Note: the PDK is modified. The flow below ran on IHP SG13G2 with a modified .lib file, in which the cells' delays, pin capacitances and power were randomly rescaled. The results are therefore not those of the original IHP SG13G2. The other PDK files (.lef, .gds, wire RC) are unchanged.

===== src/rtl/p_bool_pkg.sv =====
// Shared definitions for the p_bool logic units: op codes, base-op select and FSM states.
package p_bool_pkg;

   localparam int OP_WIDTH = 3;
   localparam int INV      = 2;

   localparam logic [OP_WIDTH-1:0] OP_AND  = 3'd0;
   localparam logic [OP_WIDTH-1:0] OP_OR   = 3'd1;
   localparam logic [OP_WIDTH-1:0] OP_XOR  = 3'd2;
   localparam logic [OP_WIDTH-1:0] OP_NAND = 3'd4;
   localparam logic [OP_WIDTH-1:0] OP_NOR  = 3'd5;
   localparam logic [OP_WIDTH-1:0] OP_XNOR = 3'd6;

   // Base operation is op[1:0]; code 3 is an alias of OR.
   localparam logic [1:0] BASE_AND = 2'd0;
   localparam logic [1:0] BASE_OR  = 2'd1;
   localparam logic [1:0] BASE_XOR = 2'd2;

   typedef enum logic [1:0] {
      ST_IDLE  = 2'd0,
      ST_ACCUM = 2'd1,
      ST_DONE  = 2'd2
   } state_t;

endpackage


===== src/rtl/p_bool_combine.sv =====
// Combinational fold step: next accumulator from (acc, operand, base op).
module p_bool_combine
   import p_bool_pkg::*;
#(
   parameter int BUS_WIDTH = 8
) (
   input  logic [BUS_WIDTH-1:0] i_acc,
   input  logic [BUS_WIDTH-1:0] i_operand,
   input  logic [1:0]           i_base,
   output logic [BUS_WIDTH-1:0] o_acc
);

   always_comb begin
      o_acc = i_acc | i_operand;
      case (i_base)
         BASE_AND: o_acc = i_acc & i_operand;
         BASE_XOR: o_acc = i_acc ^ i_operand;
         default:  o_acc = i_acc | i_operand;
      endcase
   end

endmodule


===== src/rtl/p_bool_accum.sv =====
// Handshaked sequential boolean reduction over up to NB_INS operands.
// Define P_BOOL_ACCUM_ZERO_EN to add the registered out_zero flag.
module p_bool_accum
   import p_bool_pkg::*;
#(
   parameter int BUS_WIDTH = 8,
   parameter int NB_INS    = 4
) (
   input  logic                 clk,
   input  logic                 rst,
   input  logic                 in_valid,
   output logic                 in_ready,
   input  logic [BUS_WIDTH-1:0] in_bus,
   input  logic [OP_WIDTH-1:0]  in_op,
   input  logic                 in_last,
   output logic                 out_valid,
   input  logic                 out_ready,
   output logic [BUS_WIDTH-1:0] out_bus,
   output logic [OP_WIDTH-1:0]  out_op
`ifdef P_BOOL_ACCUM_ZERO_EN
   ,
   output logic                 out_zero
`endif
);

   localparam int CNT_W = $clog2(NB_INS + 1);

   state_t               r_state;
   logic [BUS_WIDTH-1:0] r_acc;
   logic [OP_WIDTH-1:0]  r_op;
   logic [CNT_W-1:0]     r_cnt;
   logic                 r_out_valid;
   logic [BUS_WIDTH-1:0] r_out_bus;
   logic [OP_WIDTH-1:0]  r_out_op;
`ifdef P_BOOL_ACCUM_ZERO_EN
   logic                 r_out_zero;
`endif

   logic                 w_first;
   logic                 w_accept;
   logic                 w_term;
   logic [OP_WIDTH-1:0]  w_op;
   logic [BUS_WIDTH-1:0] w_comb;
   logic [BUS_WIDTH-1:0] w_acc_nxt;
   logic [BUS_WIDTH-1:0] w_result;
   logic [CNT_W-1:0]     w_cnt_nxt;

   p_bool_combine #(
      .BUS_WIDTH (BUS_WIDTH)
   ) u_combine (
      .i_acc     (r_acc),
      .i_operand (in_bus),
      .i_base    (r_op[1:0]),
      .o_acc     (w_comb)
   );

   // A beat accepted in DONE (result being consumed) starts a new reduction, like IDLE.
   always_comb begin
      in_ready  = (r_state == ST_DONE) ? out_ready : 1'b1;
      w_first   = (r_state == ST_IDLE) || ((r_state == ST_DONE) && out_ready);
      w_accept  = in_valid && in_ready;
      w_op      = w_first ? in_op : r_op;
      w_acc_nxt = w_first ? in_bus : w_comb;
      w_cnt_nxt = w_first ? CNT_W'(1) : r_cnt + 1'b1;
      w_term    = in_last || (w_cnt_nxt == CNT_W'(NB_INS));
      w_result  = w_op[INV] ? ~w_acc_nxt : w_acc_nxt;
   end

   always_ff @(posedge clk or posedge rst) begin
      if (rst) begin
         r_state     <= ST_IDLE;
         r_acc       <= '0;
         r_op        <= '0;
         r_cnt       <= '0;
         r_out_valid <= 1'b0;
         r_out_bus   <= '0;
         r_out_op    <= '0;
`ifdef P_BOOL_ACCUM_ZERO_EN
         r_out_zero  <= 1'b0;
`endif
      end else begin
         if ((r_state == ST_DONE) && out_ready) begin
            r_state     <= ST_IDLE;
            r_out_valid <= 1'b0;
         end
         if (w_accept) begin
            r_acc <= w_acc_nxt;
            r_op  <= w_op;
            r_cnt <= w_cnt_nxt;
            if (w_term) begin
               r_state     <= ST_DONE;
               r_out_valid <= 1'b1;
               r_out_bus   <= w_result;
               r_out_op    <= w_op;
`ifdef P_BOOL_ACCUM_ZERO_EN
               r_out_zero  <= (w_result == '0);
`endif
            end else begin
               r_state <= ST_ACCUM;
            end
         end
      end
   end

   assign out_valid = r_out_valid;
   assign out_bus   = r_out_bus;
   assign out_op    = r_out_op;
`ifdef P_BOOL_ACCUM_ZERO_EN
   assign out_zero  = r_out_zero;
`endif

endmodule


===== config.mk =====
export PLATFORM = ihp-sg13g2
export DESIGN_NAME = p_bool_accum
export DESIGN_NICKNAME = d
export VERILOG_FILES = /design/src/rtl/p_bool_pkg.sv /design/src/rtl/p_bool_combine.sv /design/src/rtl/p_bool_accum.sv
export SDC_FILE = /design/constraint.sdc
export NUM_CORES = 1
export LEC_CHECK = 0
export ABC_CLOCK_PERIOD_IN_PS = 1300
export BUFFER_PORTS_ARGS = -buffer_cell sg13g2_buf_2
export CORE_UTILIZATION = 45
export CTS_CLUSTER_SIZE = 7
export DETAILED_ROUTE_END_ITERATION = 8
export GPL_TIMING_DRIVEN = 1
export LIB_FILES = /design/modified/sg13g2_stdcell_typ_1p20V_25C.lib
export PLACE_DENSITY_LB_ADDON = 0.15
export SYNTH_ARGS = -nofsm -noshare
export SYNTH_HDL_FRONTEND = slang
export SYNTH_SLANG_ARGS = --single-unit

===== constraint.sdc =====
create_clock -name clk -period 1.3 [get_ports clk]
set_input_delay 0.26 -clock clk [delete_from_list [all_inputs] [get_ports clk]]
set_output_delay 0.26 -clock clk [all_outputs]
set_load 0.01 [all_outputs]

===== ihp-sg13g2_excerpts/config.mk =====
# From ihp-sg13g2/config.mk (excerpt)
# The design's config.mk overrides what is set with ?=.
export DONT_USE_CELLS += \
sg13g2_lgcp_1 \
sg13g2_sighold \
sg13g2_slgcp_1 \
sg13g2_dfrbp_2
export IO_PLACER_V ?= Metal2
export IO_PLACER_H ?= Metal3
export MIN_ROUTING_LAYER    ?= Metal2
export MAX_ROUTING_LAYER    ?= Metal5

===== ihp-sg13g2_excerpts/tech.lef =====
# From ihp-sg13g2/lef/sg13g2_tech.lef (excerpt)
LAYER Metal2
  TYPE ROUTING ;
  DIRECTION VERTICAL ;
  PITCH 0.48 ;
  WIDTH 0.20 ;
END Metal2
LAYER Metal3
  TYPE ROUTING ;
  DIRECTION HORIZONTAL ;
  PITCH 0.42 ;
  WIDTH 0.20 ;
END Metal3
LAYER Metal4
  TYPE ROUTING ;
  DIRECTION VERTICAL ;
  PITCH 0.48 ;
  WIDTH 0.20 ;
END Metal4
LAYER Metal5
  TYPE ROUTING ;
  DIRECTION HORIZONTAL ;
  PITCH 0.42 ;
  WIDTH 0.20 ;
END Metal5
# From ihp-sg13g2/lef/sg13g2_stdcell.lef (excerpt)
SITE CoreSite
  CLASS CORE ;
  SIZE 0.48 BY 3.78 ;
END CoreSite

===== ihp-sg13g2_excerpts/setRC.tcl =====
# From ihp-sg13g2/setRC.tcl (excerpt)
# kohm/um and pF/um, for estimates until the routed wires are extracted.
set_layer_rc -layer Metal2 -resistance 2.53519E-03 -capacitance 1.69121E-04
set_layer_rc -layer Metal3 -resistance 1.54329E-03 -capacitance 1.82832E-04
set_layer_rc -layer Metal4 -resistance 6.31424E-04 -capacitance 1.66454E-04
set_layer_rc -layer Metal5 -resistance 6.84051E-04 -capacitance 8.57431E-05
set_wire_rc -signal -resistance 2.07259E-03 -capacitance 1.73072E-04
set_wire_rc -clock -resistance 2.48603E-03 -capacitance 1.44812E-04

===== ihp-sg13g2_excerpts/modified/cells.lib =====
/* modified .lib (not the original values) */
/* Excerpt of the modified library that the flow read. It holds, for a selection of cell families,
   the type with the most total area after synthesis of the first run. Some cells of the worst setup
   path after layout of the first run are included. Some of that path's arcs have their delay table,
   with only the index points near the path's slews and loads. Of an arc's conditions, only those
   that set its delay on the path are kept. Further tables are examples, with their first few index
   points only. Other cells, attributes and tables are omitted. */
/* /design/modified/sg13g2_stdcell_typ_1p20V_25C.lib (modified) */
library (sg13g2_stdcell_typ_1p20V_25C) {
  delay_model : table_lookup;
  capacitive_load_unit (1,pf);
  leakage_power_unit : "1pW";
  time_unit : "1ns";
  voltage_unit : "1V";
  nom_voltage : 1.2;
  power_lut_template (POWER_7x7ds1) {
    variable_1 : input_transition_time;
    variable_2 : total_output_net_capacitance;
  }
  lu_table_template (TIMING_DELAY_7x7ds1) {
    variable_1 : input_net_transition;
    variable_2 : total_output_net_capacitance;
  }
  power_lut_template (passive_POWER_7x1ds1) {
    variable_1 : input_transition_time;
  }
  cell (sg13g2_a22oi_1) {
    area : 10.8486;
    cell_leakage_power : 184.69;
    pin (Y) {
      direction : "output";
      function : "!((A1*A2)+(B1*B2))";
      timing () {
        related_pin : "A2";
        timing_sense : negative_unate;
        timing_type : combinational;
        when : "(A1 * B1)";
        cell_fall (TIMING_DELAY_7x7ds1) {
          index_1 ("0.0186, 0.0966, 0.174");
          index_2 ("0.001, 0.0234");
          values ( \
            "0.0445117, 0.131884", \
            "0.0722854, 0.166229", \
            "0.0911805, 0.196276" \
          );
        }
      }
    }
    pin (A1) {
      direction : "input";
      capacitance : 0.0033519;
    }
    pin (A2) {
      direction : "input";
      capacitance : 0.00334335;
    }
    pin (B1) {
      direction : "input";
      capacitance : 0.0032809;
    }
    pin (B2) {
      direction : "input";
      capacitance : 0.00325662;
    }
  }
  cell (sg13g2_and2_1) {
    area : 9.072;
    cell_leakage_power : 308.246;
    pin (X) {
      direction : "output";
      function : "(A*B)";
      timing () {
        related_pin : "A";
        timing_sense : positive_unate;
        timing_type : combinational;
        cell_rise (TIMING_DELAY_7x7ds1) {
          index_1 ("0.0186, 0.0966");
          index_2 ("0.001, 0.0234, 0.039");
          values ( \
            "0.0616567, 0.125626, 0.16627", \
            "0.0915931, 0.156468, 0.197041" \
          );
        }
      }
    }
    pin (A) {
      direction : "input";
      capacitance : 0.00256799;
    }
    pin (B) {
      direction : "input";
      capacitance : 0.00256148;
    }
  }
  cell (sg13g2_buf_1) {
    area : 7.2576;
    cell_leakage_power : 185.333;
    pin (X) {
      direction : "output";
      function : "A";
    }
    pin (A) {
      direction : "input";
      capacitance : 0.00262553;
    }
  }
  cell (sg13g2_buf_8) {
    area : 23.5872;
    pin (X) {
      direction : "output";
      function : "A";
      timing () {
        related_pin : "A";
        timing_sense : positive_unate;
        timing_type : combinational;
        cell_fall (TIMING_DELAY_7x7ds1) {
          index_1 ("0.0966, 0.174");
          index_2 ("0.001, 0.1872");
          values ( \
            "0.127251, 0.212028", \
            "0.15867, 0.246195" \
          );
        }
      }
    }
    pin (A) {
      direction : "input";
      capacitance : 0.0099363;
    }
  }
  cell (sg13g2_dfrbpq_1) {
    area : 48.9888;
    cell_leakage_power : 770.879;
    pin (Q) {
      direction : "output";
      function : "IQ";
    }
    pin (CLK) {
      direction : "input";
      capacitance : 0.00318513;
      internal_power () {
        rise_power (passive_POWER_7x1ds1) {
          index_1 ("0.0186, 0.0966");
          values ( \
            "0.0100526, 0.00970106" \
          );
        }
      }
    }
    pin (D) {
      direction : "input";
      capacitance : 0.00163256;
    }
    pin (RESET_B) {
      direction : "input";
      capacitance : 0.00584966;
    }
    ff (IQ,IQN) {
      clear : "RESET_B'";
      clocked_on : "CLK";
      next_state : "D";
    }
  }
  cell (sg13g2_dfrbpq_2) {
    area : 50.8032;
    pin (Q) {
      direction : "output";
      function : "IQ";
      timing () {
        related_pin : "CLK";
        timing_sense : non_unate;
        timing_type : rising_edge;
        cell_rise (TIMING_DELAY_7x7ds1) {
          index_1 ("0.0186, 0.0966");
          index_2 ("0.001, 0.0468");
          values ( \
            "0.229446, 0.327766", \
            "0.280888, 0.379195" \
          );
        }
      }
    }
    pin (CLK) {
      direction : "input";
      capacitance : 0.00319592;
    }
    pin (D) {
      direction : "input";
      capacitance : 0.00163677;
    }
    pin (RESET_B) {
      direction : "input";
      capacitance : 0.00590033;
    }
    ff (IQ,IQN) {
      clear : "RESET_B'";
      clocked_on : "CLK";
      next_state : "D";
    }
  }
  cell (sg13g2_inv_1) {
    area : 5.4432;
    cell_leakage_power : 107.735;
    pin (Y) {
      direction : "output";
      function : "!(A)";
      timing () {
        related_pin : "A";
        timing_sense : negative_unate;
        timing_type : combinational;
        cell_rise (TIMING_DELAY_7x7ds1) {
          index_1 ("0.0186, 0.0966, 0.174");
          index_2 ("0.001, 0.0234, 0.039");
          values ( \
            "0.0259115, 0.10697, 0.161453", \
            "0.0501901, 0.160498, 0.217151", \
            "0.0623187, 0.202898, 0.266159" \
          );
        }
      }
    }
    pin (A) {
      direction : "input";
      capacitance : 0.00298215;
    }
  }
  cell (sg13g2_mux2_1) {
    area : 18.144;
    cell_leakage_power : 645.408;
    pin (X) {
      direction : "output";
      function : "(!S*A0)+(S*A1)";
      timing () {
        related_pin : "A0";
        timing_sense : positive_unate;
        timing_type : combinational;
        cell_rise (TIMING_DELAY_7x7ds1) {
          index_1 ("0.0186, 0.0966");
          index_2 ("0.001, 0.0234, 0.039");
          values ( \
            "0.0715415, 0.135491, 0.175688", \
            "0.103701, 0.167952, 0.208236" \
          );
        }
      }
    }
    pin (A0) {
      direction : "input";
      capacitance : 0.0035313;
    }
    pin (A1) {
      direction : "input";
      capacitance : 0.00366345;
    }
    pin (S) {
      direction : "input";
      capacitance : 0.00641389;
    }
  }
  cell (sg13g2_nand2_1) {
    area : 7.2576;
    cell_leakage_power : 157.616;
    pin (Y) {
      direction : "output";
      function : "!(A*B)";
    }
    pin (A) {
      direction : "input";
      capacitance : 0.00357855;
    }
    pin (B) {
      direction : "input";
      capacitance : 0.00369287;
    }
  }
  cell (sg13g2_nand2b_2) {
    area : 14.5152;
    pin (Y) {
      direction : "output";
      function : "!(!A_N*B)";
      timing () {
        related_pin : "B";
        timing_sense : negative_unate;
        timing_type : combinational;
        cell_fall (TIMING_DELAY_7x7ds1) {
          index_1 ("0.0186, 0.0966");
          index_2 ("0.001, 0.0468, 0.078");
          values ( \
            "0.0247469, 0.116186, 0.176236", \
            "0.0436936, 0.153338, 0.214066" \
          );
        }
      }
    }
    pin (A_N) {
      direction : "input";
      capacitance : 0.0027276;
    }
    pin (B) {
      direction : "input";
      capacitance : 0.00696342;
    }
  }
  cell (sg13g2_nor2b_1) {
    area : 9.072;
    cell_leakage_power : 213.623;
    pin (Y) {
      direction : "output";
      function : "!(A+!B_N)";
      timing () {
        related_pin : "A";
        timing_sense : negative_unate;
        timing_type : combinational;
        cell_rise (TIMING_DELAY_7x7ds1) {
          index_1 ("0.0186, 0.0966");
          index_2 ("0.001, 0.0234");
          values ( \
            "0.0367349, 0.174812", \
            "0.0605843, 0.211494" \
          );
        }
      }
      internal_power () {
        related_pin : "B_N";
        rise_power (POWER_7x7ds1) {
          index_1 ("0.0186, 0.0966");
          index_2 ("0.001, 0.0234, 0.039");
          values ( \
            "0.00353633, 0.00367189, 0.00366221", \
            "0.00345558, 0.0036291, 0.00370503" \
          );
        }
      }
    }
    pin (A) {
      direction : "input";
      capacitance : 0.003362;
    }
    pin (B_N) {
      direction : "input";
      capacitance : 0.00260582;
    }
  }
  cell (sg13g2_o21ai_1) {
    area : 9.072;
    cell_leakage_power : 276.075;
    pin (Y) {
      direction : "output";
      function : "!((A1+A2)*B1)";
      timing () {
        related_pin : "A2";
        timing_sense : negative_unate;
        timing_type : combinational;
        cell_rise (TIMING_DELAY_7x7ds1) {
          index_1 ("0.0186, 0.0966");
          index_2 ("0.001, 0.0234, 0.039");
          values ( \
            "0.0497112, 0.183909, 0.275176", \
            "0.0747128, 0.214193, 0.305759" \
          );
        }
      }
      internal_power () {
        related_pin : "B1";
        rise_power (POWER_7x7ds1) {
          index_1 ("0.0186, 0.0966");
          index_2 ("0.001, 0.0234");
          values ( \
            "0.00160531, 0.00209212", \
            "0.00145993, 0.00186839" \
          );
        }
      }
    }
    pin (A1) {
      direction : "input";
      capacitance : 0.00441673;
    }
    pin (A2) {
      direction : "input";
      capacitance : 0.00437619;
    }
    pin (B1) {
      direction : "input";
      capacitance : 0.00420462;
    }
  }
  cell (sg13g2_or4_1) {
    area : 14.5152;
    cell_leakage_power : 328.889;
    pin (X) {
      direction : "output";
      function : "(A+B+C+D)";
      timing () {
        related_pin : "A";
        timing_sense : positive_unate;
        timing_type : combinational;
        cell_rise (TIMING_DELAY_7x7ds1) {
          index_1 ("0.0186, 0.0966, 0.174");
          index_2 ("0.001, 0.0234");
          values ( \
            "0.0965965, 0.196183", \
            "0.158201, 0.257569", \
            "0.200771, 0.301904" \
          );
        }
      }
    }
    pin (A) {
      direction : "input";
      capacitance : 0.00302778;
    }
    pin (B) {
      direction : "input";
      capacitance : 0.00292167;
    }
    pin (C) {
      direction : "input";
      capacitance : 0.00288334;
    }
    pin (D) {
      direction : "input";
      capacitance : 0.00278728;
    }
  }
  cell (sg13g2_xnor2_1) {
    area : 14.5152;
    cell_leakage_power : 294.098;
    pin (Y) {
      direction : "output";
      function : "!(A^B)";
      timing () {
        related_pin : "B";
        timing_sense : positive_unate;
        timing_type : combinational;
        when : "A";
        cell_fall (TIMING_DELAY_7x7ds1) {
          index_1 ("0.0966, 0.174");
          index_2 ("0.001, 0.0234, 0.039");
          values ( \
            "0.142422, 0.270741, 0.358204", \
            "0.170905, 0.300808, 0.388242" \
          );
        }
      }
    }
    pin (A) {
      direction : "input";
      capacitance : 0.00713967;
    }
    pin (B) {
      direction : "input";
      capacitance : 0.00646215;
    }
  }
}

The following results are with the modified .lib, not the original.
### The excerpt's cells in the synthesized netlist of the first run

Instances and area
* dfrbpq_1: number 28, area of all instances 1371.7 µm²
* nor2b_1: number 27, area of all instances 244.9 µm²
* o21ai_1: number 25, area of all instances 226.8 µm²
* a22oi_1: number 16, area of all instances 173.6 µm²
* mux2_1: number 9, area of all instances 163.3 µm²
* nand2_1: number 17, area of all instances 123.4 µm²
* inv_1: number 17, area of all instances 92.5 µm²
* xnor2_1: number 6, area of all instances 87.1 µm²
* buf_1: number 7, area of all instances 50.8 µm²
* or4_1: number 2, area of all instances 29.0 µm²
* buf_8: number 1, area of all instances 23.6 µm²
* and2_1: number 2, area of all instances 18.1 µm²
* nand2b_2: number 1, area of all instances 14.5 µm²
* other types (13): number 45, area of all instances 444.5 µm²
* all cells: number 203, area of all instances 3063.9 µm²

### Slew, load and delay along the final worst setup path of the first run

Extracted parasitics: loads include the wires, and delays are computed at the effective capacitance, not at the whole load.

* path kind: register to register
* clock arrival at the launching flip-flop: 0.2626 ns

Arcs
* dfrbpq_2: pins CLK -> Q, edges rise -> rise, input wire delay 0.0000 ns, slew at the input 0.0681 ns, fanout 4, load capacitance 0.0174 pF, arc delay 0.2972 ns, arrival at the output 0.5599 ns
* buf_1: pins A -> X, edges rise -> rise, input wire delay 0.0002 ns, slew at the input 0.0657 ns, fanout 1, load capacitance 0.0076 pF, arc delay 0.1133 ns, arrival at the output 0.6733 ns
* nand2b_2: pins B -> Y, edges rise -> fall, input wire delay 0.0000 ns, slew at the input 0.0520 ns, fanout 5, load capacitance 0.0358 pF, arc delay 0.1077 ns, arrival at the output 0.7811 ns
* buf_8: pins A -> X, edges fall -> fall, input wire delay 0.0008 ns, slew at the input 0.1079 ns, fanout 4, load capacitance 0.0212 pF, arc delay 0.1410 ns, arrival at the output 0.9229 ns
* a22oi_1: pins A1 -> Y, edges fall -> rise, input wire delay 0.0003 ns, slew at the input 0.0335 ns, fanout 1, load capacitance 0.0070 pF, arc delay 0.0871 ns, arrival at the output 1.0103 ns
* a22oi_1: pins A2 -> Y, edges rise -> fall, input wire delay 0.0001 ns, slew at the input 0.0898 ns, fanout 2, load capacitance 0.0195 pF, arc delay 0.1468 ns, arrival at the output 1.1572 ns
* xnor2_1: pins B -> Y, edges fall -> fall, input wire delay 0.0005 ns, slew at the input 0.1320 ns, fanout 1, load capacitance 0.0050 pF, arc delay 0.1786 ns, arrival at the output 1.3363 ns
* o21ai_1: pins A2 -> Y, edges fall -> rise, input wire delay 0.0000 ns, slew at the input 0.0773 ns, fanout 1, load capacitance 0.0031 pF, arc delay 0.0815 ns, arrival at the output 1.4178 ns

* arrival time: 1.4178 ns
* required time: 1.3962 ns
* slack: -0.0216 ns

The following results are with the modified .lib, not the original.
==> results of run 1 <==
==> layout make-up <==
| type | instances | area (um2) | area share |
|---|---|---|---|
| clock buffer | 5 | 72.58 | 0.01840 |
| inverter | 17 | 96.16 | 0.02438 |
| multi-input combinational | 146 | 1513 | 0.3836 |
| sequential | 28 | 1379 | 0.3496 |
| timing repair buffer | 85 | 883.6 | 0.2240 |
==> routing by layer <==
| layer | part of all wire | track usage | routed length (um) |
|---|---|---|---|
| Metal5 | 0 | 0 | 0 |
| Metal3 | 0.37 | 0.09161 | 2501 |
| Metal2 | 0.56 | 0.2046 | 3793 |
| Metal4 | 0.066 | 0.004134 | 444 |
==> power by group through the flow <==
stage,Sequential (uW),Combinational [uW],Clock (uW)
2_1_floorplan,1650,743,0
3_3_place_gp,1670,1110,0
3_5_place_dp,1690,1160,0
4_1_cts,1670,1230,313
5_1_grt,1700,1380,340
6_report,1680,1260,305
==> what timing repair did <==
| action | 4_1_cts | 5_1_grt |
|---|---|---|
| setup endpoints to repair | 19 | 24 |
| setup buffers | 4 | 2 |
| pin swaps | 6 | 4 |
| resized for setup | 20 | 12 |
==> flip-flops by register name, indices dropped and copies added, names as in the netlist <==
name / cells
r_acc: 8
out_valid: 1
r_op: 3
out_op: 3
out_bus: 8
r_state: 2
r_cnt: 3
==> placed cells by master, fill, tap and decap left out, drive strengths merged, types with 2 or more instances in the layout <==
cell type,count
xnor2,6
nor3,10
nand2,17
nand2b,3
nand3b,2
nor2,8
nor2b,27
buf,90
inv,17
o21ai,25
a21o,4
and2,2
nand3,5
mux2,9
or4,2
a22oi,16
nand4,2
a21oi,5
dfrbpq,28
==> cell usage after synthesis, types with 2 or more instances <==
library cell,number
a21o_1,4
a21oi_1,5
a22oi_1,16
and2_1,2
buf_1,7
buf_4,3
dfrbpq_1,28
inv_1,17
mux2_1,9
nand2_1,17
nand2b_1,2
nand3_1,5
nand3b_1,2
nand4_1,2
nor2_1,8
nor2b_1,27
nor3_1,10
o21ai_1,25
or4_1,2
xnor2_1,6
==> cells by family (layout without fill, tap and decap cells) <==
logic type | count (synthesis) | after routing | synth area share
multiplexers | 9 | 9 | 0.05330
buffers and inverters | 29 | 107 | 0.07165
AND/OR/NAND/NOR | 80 | 80 | 0.2321
XOR/XNOR | 6 | 6 | 0.02842
AO/OA/AOI/OAI | 51 | 51 | 0.1668
flip-flops | 28 | 28 | 0.4477
==> path summary, 6_finish.rpt <==
path / start / to / slack, ns / cells after the start
worst min register to register: out_bus[0]$_DFFE_PP0P_ / out_bus[0]$_DFFE_PP0P_ / 0.38 / 2
worst min-delay path: in_op[0] / r_op[0]$_DFFE_PP0P_ / 0.19 / 3
worst max-delay path: r_state[1]$_DFFE_PP0P_ / out_bus[1]$_DFFE_PP0P_ / -0.02 / 7
max in group asynchronous: rst / r_acc[2]$_DFFE_PP0P_ / 0.55 / 3
min in group asynchronous: rst / out_bus[2]$_DFFE_PP0P_ / 0.31 / 2
worst max register to register: r_state[1]$_DFFE_PP0P_ / out_bus[1]$_DFFE_PP0P_ / -0.02 / 7
==> worst max-delay path, delay by kind of cell, from the launching register on <==
| family | cells | cell delay [ns] |
|---|---|---|
| and+or+nand+nor | 1 | 0.11 |
| buffers and inverters | 2 | 0.25 |
| xor gates and xnor gates | 1 | 0.18 |
| AOI/OAI and AO/OA | 3 | 0.32 |
| DFF | 1 | 0.30 |
==> metrics by stage <==
| stage | std cells | hold slack, ns |
|---|---|---|
| 4_1_cts | 280 | 0.1774 |
| 6_report | 281 | 0.1878 |
| 3_3_place_gp | 271 | 0.3491 |
| 5_1_grt | 281 | 0.1770 |
| 3_5_place_dp | 271 | 0.3578 |
| 2_1_floorplan | 203 | 0.3426 |
==> flow_summary.json, run 1 <==
{
  "status": "finished, violations left",
  "violations": "negative setup slack",
  "drv_fanout": 0,
  "grt_max_degree": 9,
  "hold_viol_final": 0,
  "startpoint_type": "flip-flop",
  "syn_nets": 219,
  "p_clk_frac": 0.094,
  "nFillCells": 344,
  "cts_tree": "built",
  "grt_pass1_wl_um": 10960,
  "synth_area_um2": 3065,
  "cts_buffer_depth": 2,
  "vdd_drop_max_mv": 5.085,
  "cp-end-kind": "flip-flop",
  "tap_cells": 0,
  "cts_sinks": 28,
  "worstPathRequired_ns": 1.40,
  "fin_skew_ns": 0.003483,
  "diodes": 0,
  "comb_power_share": 0.388,
  "power_density_nw_per_um2": 820.4,
  "place_ws_ns": -0.1108,
  "drive_gt1_frac": 0.2527,
  "fin_ws_ns": -0.02162,
  "fin_area_um2": 3945,
  "port_buffers": 28,
  "grt_overflow": 0,
  "synth-seq-area-share": 0.4477,
  "first_iter_violations": 201,
  "antenna_found_initial": 0,
  "htreeDepth": 2,
  "initial_core_util": 0.4703,
  "cp_max_fo": 5,
  "setup_viol": 8,
  "fin_crit_sh": 1.017,
  "synthTopCellsByArea": "dfrbpq_1 (45%), nor2b_1 (8.0%), o21ai_1 (7.4%)",
  "final.min_clock_period_ns": 1.322,
  "clkLatencyLatePin_ns": 0.26,
  "dp_hpwl_um": 5468,
  "slowest_stage": "dfrbpq_2",
  "setup_tns_ns": -0.06448,
  "worst_pin_slew_ns": 0.3224,
  "grt_setup_unrepaired": "true",
  "grt_use_total": 0.07120,
  "slowest_delay_ns": 0.30,
  "power_leakage_uw": 0.3727,
  "root_buffer": "buf_4",
  "die_h_um": 117.5,
  "crit_chain": "buf_1 > nand2b_2 > buf_8 > a22oi_1 > a22oi_1 > xnor2_1 > o21ai_1",
  "nNetsFinal": 299,
  "coreArea_um2": 6516,
  "yosys.area.top_type": "dfrbpq_1",
  "arrival_ns": 1.42,
  "syn_to_final_growth_pct": 28.72,
  "clkTransAtPathRegs_ns": 0.07,
  "ys_ff_latch": 28,
  "clock.fmax_mhz": 756.6,
  "fp.dieW_um": 117.5,
  "numCtsBuffers": 5,
  "worstSetupPathType": "reg2reg",
  "p_int_uw": 2205,
  "synth_warnings": 1,
  "die_area_um2": 13810,
  "crit_path_frequent_cell": "a22oi_1",
  "swShare": 0.3186,
  "ant_nets": 0,
  "power.total_uw": 3236,
  "ioPinCount": 29,
  "wl_um": 6739,
  "maxCapViolations": 0,
  "grt_pass1_vias": 1664,
  "syn_avg_cell_area_um2": 15.10,
  "hold_buffers": 0,
  "placed_cell_area_um2": 3647,
  "synthFlopType": "dfrbpq_1",
  "ys_types": 26,
  "rows": 21,
  "drc": 0,
  "seq_power_share": 0.518,
  "drv_slew": 0,
  "synth_top_area_share": 0.4477,
  "final_util": 0.6054,
  "dr_total_vias": 1717,
  "hold_class": "in2reg",
  "post_drt_via_cell_ratio": 6.110,
  "post_drt_wl_per_cell_um": 23.98,
  "netlist_instances": 203,
  "switching_power_uw": 1031,
  "dr.pass1.iters": 5,
  "gp_congestion": 0.5052,
  "relSlewSlack": 0.8714
}
No activity file was read; power rests on OpenSTA's default activity.
==> run 2, diff against run 1 <==
--- a/config.mk
+++ b/config.mk
@@ -6,7 +6,7 @@
 export NUM_CORES = 1
 export LEC_CHECK = 0
 export ABC_CLOCK_PERIOD_IN_PS = 1300
-export BUFFER_PORTS_ARGS = -buffer_cell sg13g2_buf_2
+export BUFFER_PORTS_ARGS = -buffer_cell sg13g2_buf_4
 export CORE_UTILIZATION = 45
 export CTS_CLUSTER_SIZE = 7
 export DETAILED_ROUTE_END_ITERATION = 8
The following results are with the modified .lib, not the original.
==> run 2 against run 1 <==
  * The flow still finishes with violations (negative setup slack)
  * Die area unchanged
  * Non-clock buffer count increased by 4
  * Critical path depth rose by 1
  * Critical path type unchanged
  * Critical endpoint is now r_acc[7]$_DFFE_PP0P_
  * Largest cell class unchanged
  * Highest routed layer unchanged
==> flow_summary.json, run 2 (synthesized netlist as in run 1, its figures left out) <==
{
  "final_cell_mix": "buf_1 (38), buf_4 (35), o21ai_1 (25), dfrbpq_1 (25), nor2b_1 (22)",
  "grt_pass1_wl_um": 10820,
  "maxCapViolations": 0,
  "power_density_nw_per_um2": 805.7,
  "diodes": 0,
  "cp_max_fo": 4,
  "reg2regPathDepth": 8,
  "drc": 0,
  "numCtsBuffers": 5,
  "worstSetupPathType": "reg2reg",
  "die_area_um2": 13810,
  "syn_to_final_growth_pct": 33.51,
  "hold_depth": 3,
  "rows": 21,
  "power.total_uw": 3296,
  "placed_cell_area_um2": 3769,
  "grt_pass1_vias": 1684,
  "coreArea_um2": 6516,
  "slowest_stage": "dfrbpq_2",
  "startpoint_type": "flip-flop",
  "ioPinCount": 29,
  "die_h_um": 117.5,
  "crit_path_frequent_cell": "buf_1",
  "cp.depth": 8,
  "hold_class": "in2reg",
  "path_buf_inv": 3,
  "antenna_found_initial": 0,
  "drive_gt1_frac": 0.2632,
  "cts_tree": "built",
  "fin_skew_ns": 0.009278,
  "dr.pass1.iters": 4,
  "drv_fanout": 0,
  "hold_viol_final": 0,
  "grt_overflow": 0,
  "slowest_delay_ns": 0.30,
  "grt_setup_unrepaired": "true",
  "fp.dieW_um": 117.5,
  "grt_max_degree": 9,
  "crit_chain": "nor2b_2 > buf_2 > buf_1 > o21ai_1 > a21oi_2 > buf_1 > nor3_1 > a21o_1",
  "vdd_drop_max_mv": 5.710,
  "gp_congestion": 0.4954,
  "hold_buffers": 0,
  "cts_sinks": 28,
  "place_ws_ns": -0.1949,
  "dp_hpwl_um": 5162,
  "post_drt_via_cell_ratio": 5.902,
  "critPathTopFamily": "buffers and inverters",
  "ant_nets": 0,
  "setup_viol": 10,
  "stdcell_count": 285,
  "worst_pin_slew_ns": 0.2866,
  "fin_crit_sh": 1.048,
  "arrival_ns": 1.49,
  "root_buffer": "buf_4",
  "worstPathRequired_ns": 1.42,
  "relSlewSlack": 0.8857,
  "tap_cells": 0,
  "cp-end-kind": "flip-flop",
  "fin_ws_ns": -0.06267,
  "final.min_clock_period_ns": 1.363,
  "nFillCells": 347,
  "clkTransAtPathRegs_ns": 0.07,
  "nNetsFinal": 303,
  "multi_input_area_um2": 1528,
  "htreeDepth": 2,
  "first_iter_violations": 116,
  "power_leakage_uw": 0.3506,
  "final_util": 0.6280,
  "post_drt_wl_per_cell_um": 24.08,
  "layout_commonest_cell": "buf_1",
  "status": "finished, violations left",
  "wl_um": 6862,
  "clock.fmax_mhz": 733.9,
  "clkLatencyLatePin_ns": 0.27,
  "drv_slew": 0,
  "port_buffers": 28,
  "grt_use_total": 0.06949,
  "dr_total_vias": 1682,
  "place_inst": 268,
  "cts_buffer_depth": 2,
  "violations": "negative setup slack",
  "regArea_um2": 1377,
  "fin_area_um2": 4091,
  "initial_core_util": 0.4703
}
==> run 2: through the flow <==
stage               TNS [ns]  hold WS, ns
global route          -1.246       0.1560
floorplan           -0.03905       0.3426
detailed placement    -1.845       0.3615
finish               -0.3978       0.1783
global placement      -1.629       0.3546
CTS                  -0.1979       0.1634
==> run 2: metal layers <==
| metal | share of wire | wire length, um | up-vias | global-route usage |
|---|---|---|---|---|
| Metal4 | 0.035 | 238 | 0 | 0.001378 |
| Metal5 | 0 | 0 | - | 0 |
| Metal1 | - | - | 884 | - |
| Metal2 | 0.60 | 4144 | 755 | 0.1960 |
| Metal3 | 0.36 | 2480 | 43 | 0.09419 |
==> run 2: final timing paths <==
| path | startpoint | endpoint | slack [ns] |
|---|---|---|---|
| min | in_op[1] | r_op[1]$_DFFE_PP0P_ | 0.18 |
| max reg2reg | r_state[1]$_DFFE_PP0P_ | r_acc[7]$_DFFE_PP0P_ | -0.06 |
| min reg2reg | out_bus[5]$_DFFE_PP0P_ | out_bus[5]$_DFFE_PP0P_ | 0.39 |
| max | r_state[1]$_DFFE_PP0P_ | r_acc[7]$_DFFE_PP0P_ | -0.06 |
| min in group asynchronous | rst | out_op[1]$_DFFE_PP0P_ | 0.35 |
| max in group asynchronous | rst | out_bus[5]$_DFFE_PP0P_ | 0.64 |
==> run 2: what timing repair did <==
item / 4_1_cts / 5_1_grt
resized for setup: 9 / 27
setup endpoints to repair: 15 / 26
gates cloned: 0 / 0
pin swaps: 1 / 14
setup buffers: 6 / 7
==> run 2: final cells by class <==
| class | instances | area share |
|---|---|---|
| Clock buffer | 5 | 0.01774 |
| Inverter | 17 | 0.02350 |
| Multi-Input combinational cell | 146 | 0.3734 |
| Sequential cell | 28 | 0.3366 |
| Timing Repair Buffer | 89 | 0.2488 |
==> run 2: worst reg2reg max path, stage by stage (launching register included) <==
cell      delay, ns
dfrbpq_2       0.30
nor2b_2        0.13
buf_2          0.12
buf_1          0.09
o21ai_1        0.11
a21oi_2        0.09
buf_1          0.11
nor3_1         0.16
a21o_1         0.11
==> run 2: power breakdown <==
| part | internal (uW) | switching, uW |
|---|---|---|
| combinational | 658 | 653 |
| clock | 111 | 204 |
| sequential | 1480 | 192 |
==> run 3, diff against run 2 <==
--- a/config.mk
+++ b/config.mk
@@ -8,6 +8,7 @@
 export ABC_CLOCK_PERIOD_IN_PS = 1300
 export BUFFER_PORTS_ARGS = -buffer_cell sg13g2_buf_4
 export CORE_UTILIZATION = 45
+export CTS_BUF_LIST = sg13g2_buf_4 sg13g2_buf_8
 export CTS_CLUSTER_SIZE = 7
 export DETAILED_ROUTE_END_ITERATION = 8
 export GPL_TIMING_DRIVEN = 1
@@ -15,4 +16,5 @@
 export PLACE_DENSITY_LB_ADDON = 0.15
 export SYNTH_ARGS = -nofsm -noshare
 export SYNTH_HDL_FRONTEND = slang
+export SYNTH_HIERARCHICAL = 1
 export SYNTH_SLANG_ARGS = --single-unit
The following results are with the modified .lib, not the original.
==> run 3 against run 2 <==
  * Sequential share of layout area up 2.4 points
  * Largest power group is now combinational logic
  * Clock-buffer cell count did not move
  * The flow still finishes with violations (negative setup slack)
  * Clock skew is 0.0026 ns lower
  * Core utilization down 4.8 points
  * Combinational power rose by 58%
  * Critical endpoint is now out_bus[4]$_DFFE_PP0P_
==> flow_summary.json, run 3 <==
{
  "syn_to_final_growth_pct": 21.51,
  "clkTransAtPathRegs_ns": 0.07,
  "clkLatencyLatePin_ns": 0.27,
  "stdcell_count": 215,
  "slowest_stage": "dfrbpq_2",
  "final.min_clock_period_ns": 1.307,
  "worstPathRequired_ns": 1.42,
  "nFillCells": 343,
  "slowest_delay_ns": 0.30,
  "power_density_nw_per_um2": 1091,
  "synth_warnings": 4,
  "synthFlopType": "dfrbpq_1",
  "cts_tree": "built",
  "dr.pass1.iters": 4,
  "hold_viol_final": 0,
  "ant_nets": 0,
  "cts_buffer_depth": 2,
  "antenna_found_initial": 0,
  "post_drt_via_cell_ratio": 6.195,
  "tap_cells": 0,
  "synth_most_common_cell": "mux2_1",
  "synth_area_um2": 3146,
  "synth_top_area_share": 0.4360,
  "ioPinCount": 29,
  "gp_congestion": 0.4544,
  "root_buffer": "buf_4",
  "dr_total_vias": 1332,
  "worst_pin_slew_ns": 0.2126,
  "grt_setup_unrepaired": "true",
  "setup_tns_ns": -0.006555,
  "status": "finished, violations left",
  "synthTopCellsByArea": "dfrbpq_1 (44%), mux2_1 (21%), mux2_2 (7.6%)",
  "cts_sinks": 28,
  "grt_max_degree": 9,
  "fin_ws_ns": -0.006555,
  "synth-seq-area-share": 0.4360,
  "htreeDepth": 2,
  "diodes": 0,
  "post_drt_wl_per_cell_um": 25.74,
  "die_h_um": 118.6,
  "maxCapViolations": 0,
  "drv_fanout": 0,
  "startpoint_type": "flip-flop",
  "worstSetupPathType": "reg2reg",
  "yosys.area.top_type": "dfrbpq_1",
  "numCtsBuffers": 5,
  "drive_gt1_frac": 0.3488,
  "relSlewSlack": 0.9152,
  "setup_viol": 1,
  "grt_use_total": 0.05619,
  "dp_hpwl_um": 4246,
  "fin_area_um2": 3823,
  "ys_ff_latch": 28,
  "wl_um": 5535,
  "port_buffers": 28,
  "rows": 21,
  "cp-end-kind": "flip-flop",
  "netlist_instances": 164,
  "syn_nets": 180,
  "hold_buffers": 0,
  "clock.fmax_mhz": 765.4,
  "placed_cell_area_um2": 3663,
  "place_inst": 205,
  "die_area_um2": 14070,
  "synth_commonest_cells": "mux2_1 (37), dfrbpq_1 (28), xor2_1 (16), nor2_1 (15)",
  "drc": 0,
  "fp.dieW_um": 118.6,
  "initial_core_util": 0.4773,
  "grt_pass1_vias": 1374,
  "violations": "negative setup slack",
  "ys_types": 25,
  "power.total_uw": 4172,
  "fin_skew_ns": 0.006644,
  "path_buf_inv": 0,
  "fin_crit_sh": 1.005,
  "layout_commonest_cell": "mux2_1",
  "crit_path_frequent_cell": "mux2_1",
  "hold_class": "in2reg",
  "coreArea_um2": 6592,
  "nNetsFinal": 233,
  "vdd_drop_max_mv": 9.600,
  "power_leakage_uw": 0.4088,
  "syn_avg_cell_area_um2": 19.18,
  "final_cell_mix": "mux2_1 (37), buf_4 (36), dfrbpq_1 (25)",
  "critPathTopFamily": "multiplexers",
  "crit_chain": "nor2b_2 > mux2_1 > nor2_2 > xor2_1 > mux2_1 > mux2_2",
  "arrival_ns": 1.43,
  "first_iter_violations": 66,
  "grt_overflow": 0,
  "drv_slew": 0,
  "grt_pass1_wl_um": 8654,
  "cp_max_fo": 8
}
-- run 3: cell types whose count changed after synthesis, moves of 5 or more --
cell,change
a22oi_1,-13
buf_1,-7
inv_1,-11
mux2_1,+28
mux2_2,+12
nand2_1,-5
nor2_1,+7
nor2b_1,-24
nor3_1,-9
o21ai_1,-19
xnor2_1,-6
xor2_1,+16
-- run 3: cell families (layout without fill, tap and decap cells) --
logic type,Yosys count,count (layout),synth area share
mux,49,49,0.2895
compound gates,15,15,0.04668
xor+xnor,16,16,0.07382
buf+inv,12,63,0.03576
flops,28,28,0.4360
simple gates,44,44,0.1182
-- run 3: area by class of cell --
cell class	count	area, um2	share of cell area
clock buffer	5	72.58	0.01898
timing repair buffer	52	649.6	0.1699
inverter	6	36.29	0.009492
multi-input combinational	124	1687	0.4414
sequential	28	1377	0.3602
-- run 3: what timing repair did --
action | CTS | global route
setup buffers | 1 | 4
pin swaps | 2 | 9
cloned | 0 | 0
resized for setup | 6 | 8
endpoints found under the setup margin | 7 | 9
-- run 3: metal layers --
layer | vias up | global-route usage | routed length, um
Metal4 | 0 | 0 | 88
Metal1 | 693 | - | -
Metal5 | - | 0 | 0
Metal2 | 614 | 0.1511 | 3063
Metal3 | 25 | 0.08240 | 2384
-- run 3: through the flow --
step	hold WS, ns	worst slack (ns)	utilization
after floorplan	0.3511	0.05782	-
final	0.2081	-0.006555	0.5800
after detailed placement	0.3702	-0.03130	0.5557
after global routing	0.1881	-0.07080	0.5800
after CTS	0.1969	0.001486	0.5698
after global placement	0.3670	0.03566	0.5557
-- run 3: final timing paths --
kind,from,to,slack (ns),depth (start not counted)
setup / recovery,r_op[1]$_DFFE_PP0P_,out_bus[4]$_DFFE_PP0P_,-0.007,6
hold / removal,in_last,r_state[0]$_DFFE_PP0P_,0.21,2
setup reg to reg,r_op[1]$_DFFE_PP0P_,out_bus[4]$_DFFE_PP0P_,-0.007,6
hold reg to reg,r_cnt[2]$_DFFE_PP0P_,r_cnt[2]$_DFFE_PP0P_,0.40,2
max in group asynchronous,rst,r_state[0]$_DFFE_PP0P_,0.63,3
min in group asynchronous,rst,r_acc[6]$_DFFE_PP0P_,0.37,2
-- run 3: power by group --
group / switching (uW) / total (uW) / internal, uW
Clock: 197 / 308 / 111
Sequential: 217 / 1800 / 1580
Combinational: 821 / 2070 / 1250
Total: 1230 / 4170 / 2940
-- run 3: worst register-to-register path: cells and delay by family, from the launching register on --
kind             cells  stage delay (ns)
multiplexers         3             0.42
flip-flops           1             0.30
XOR/XNOR             1             0.15
AND/OR/NAND/NOR      2             0.29
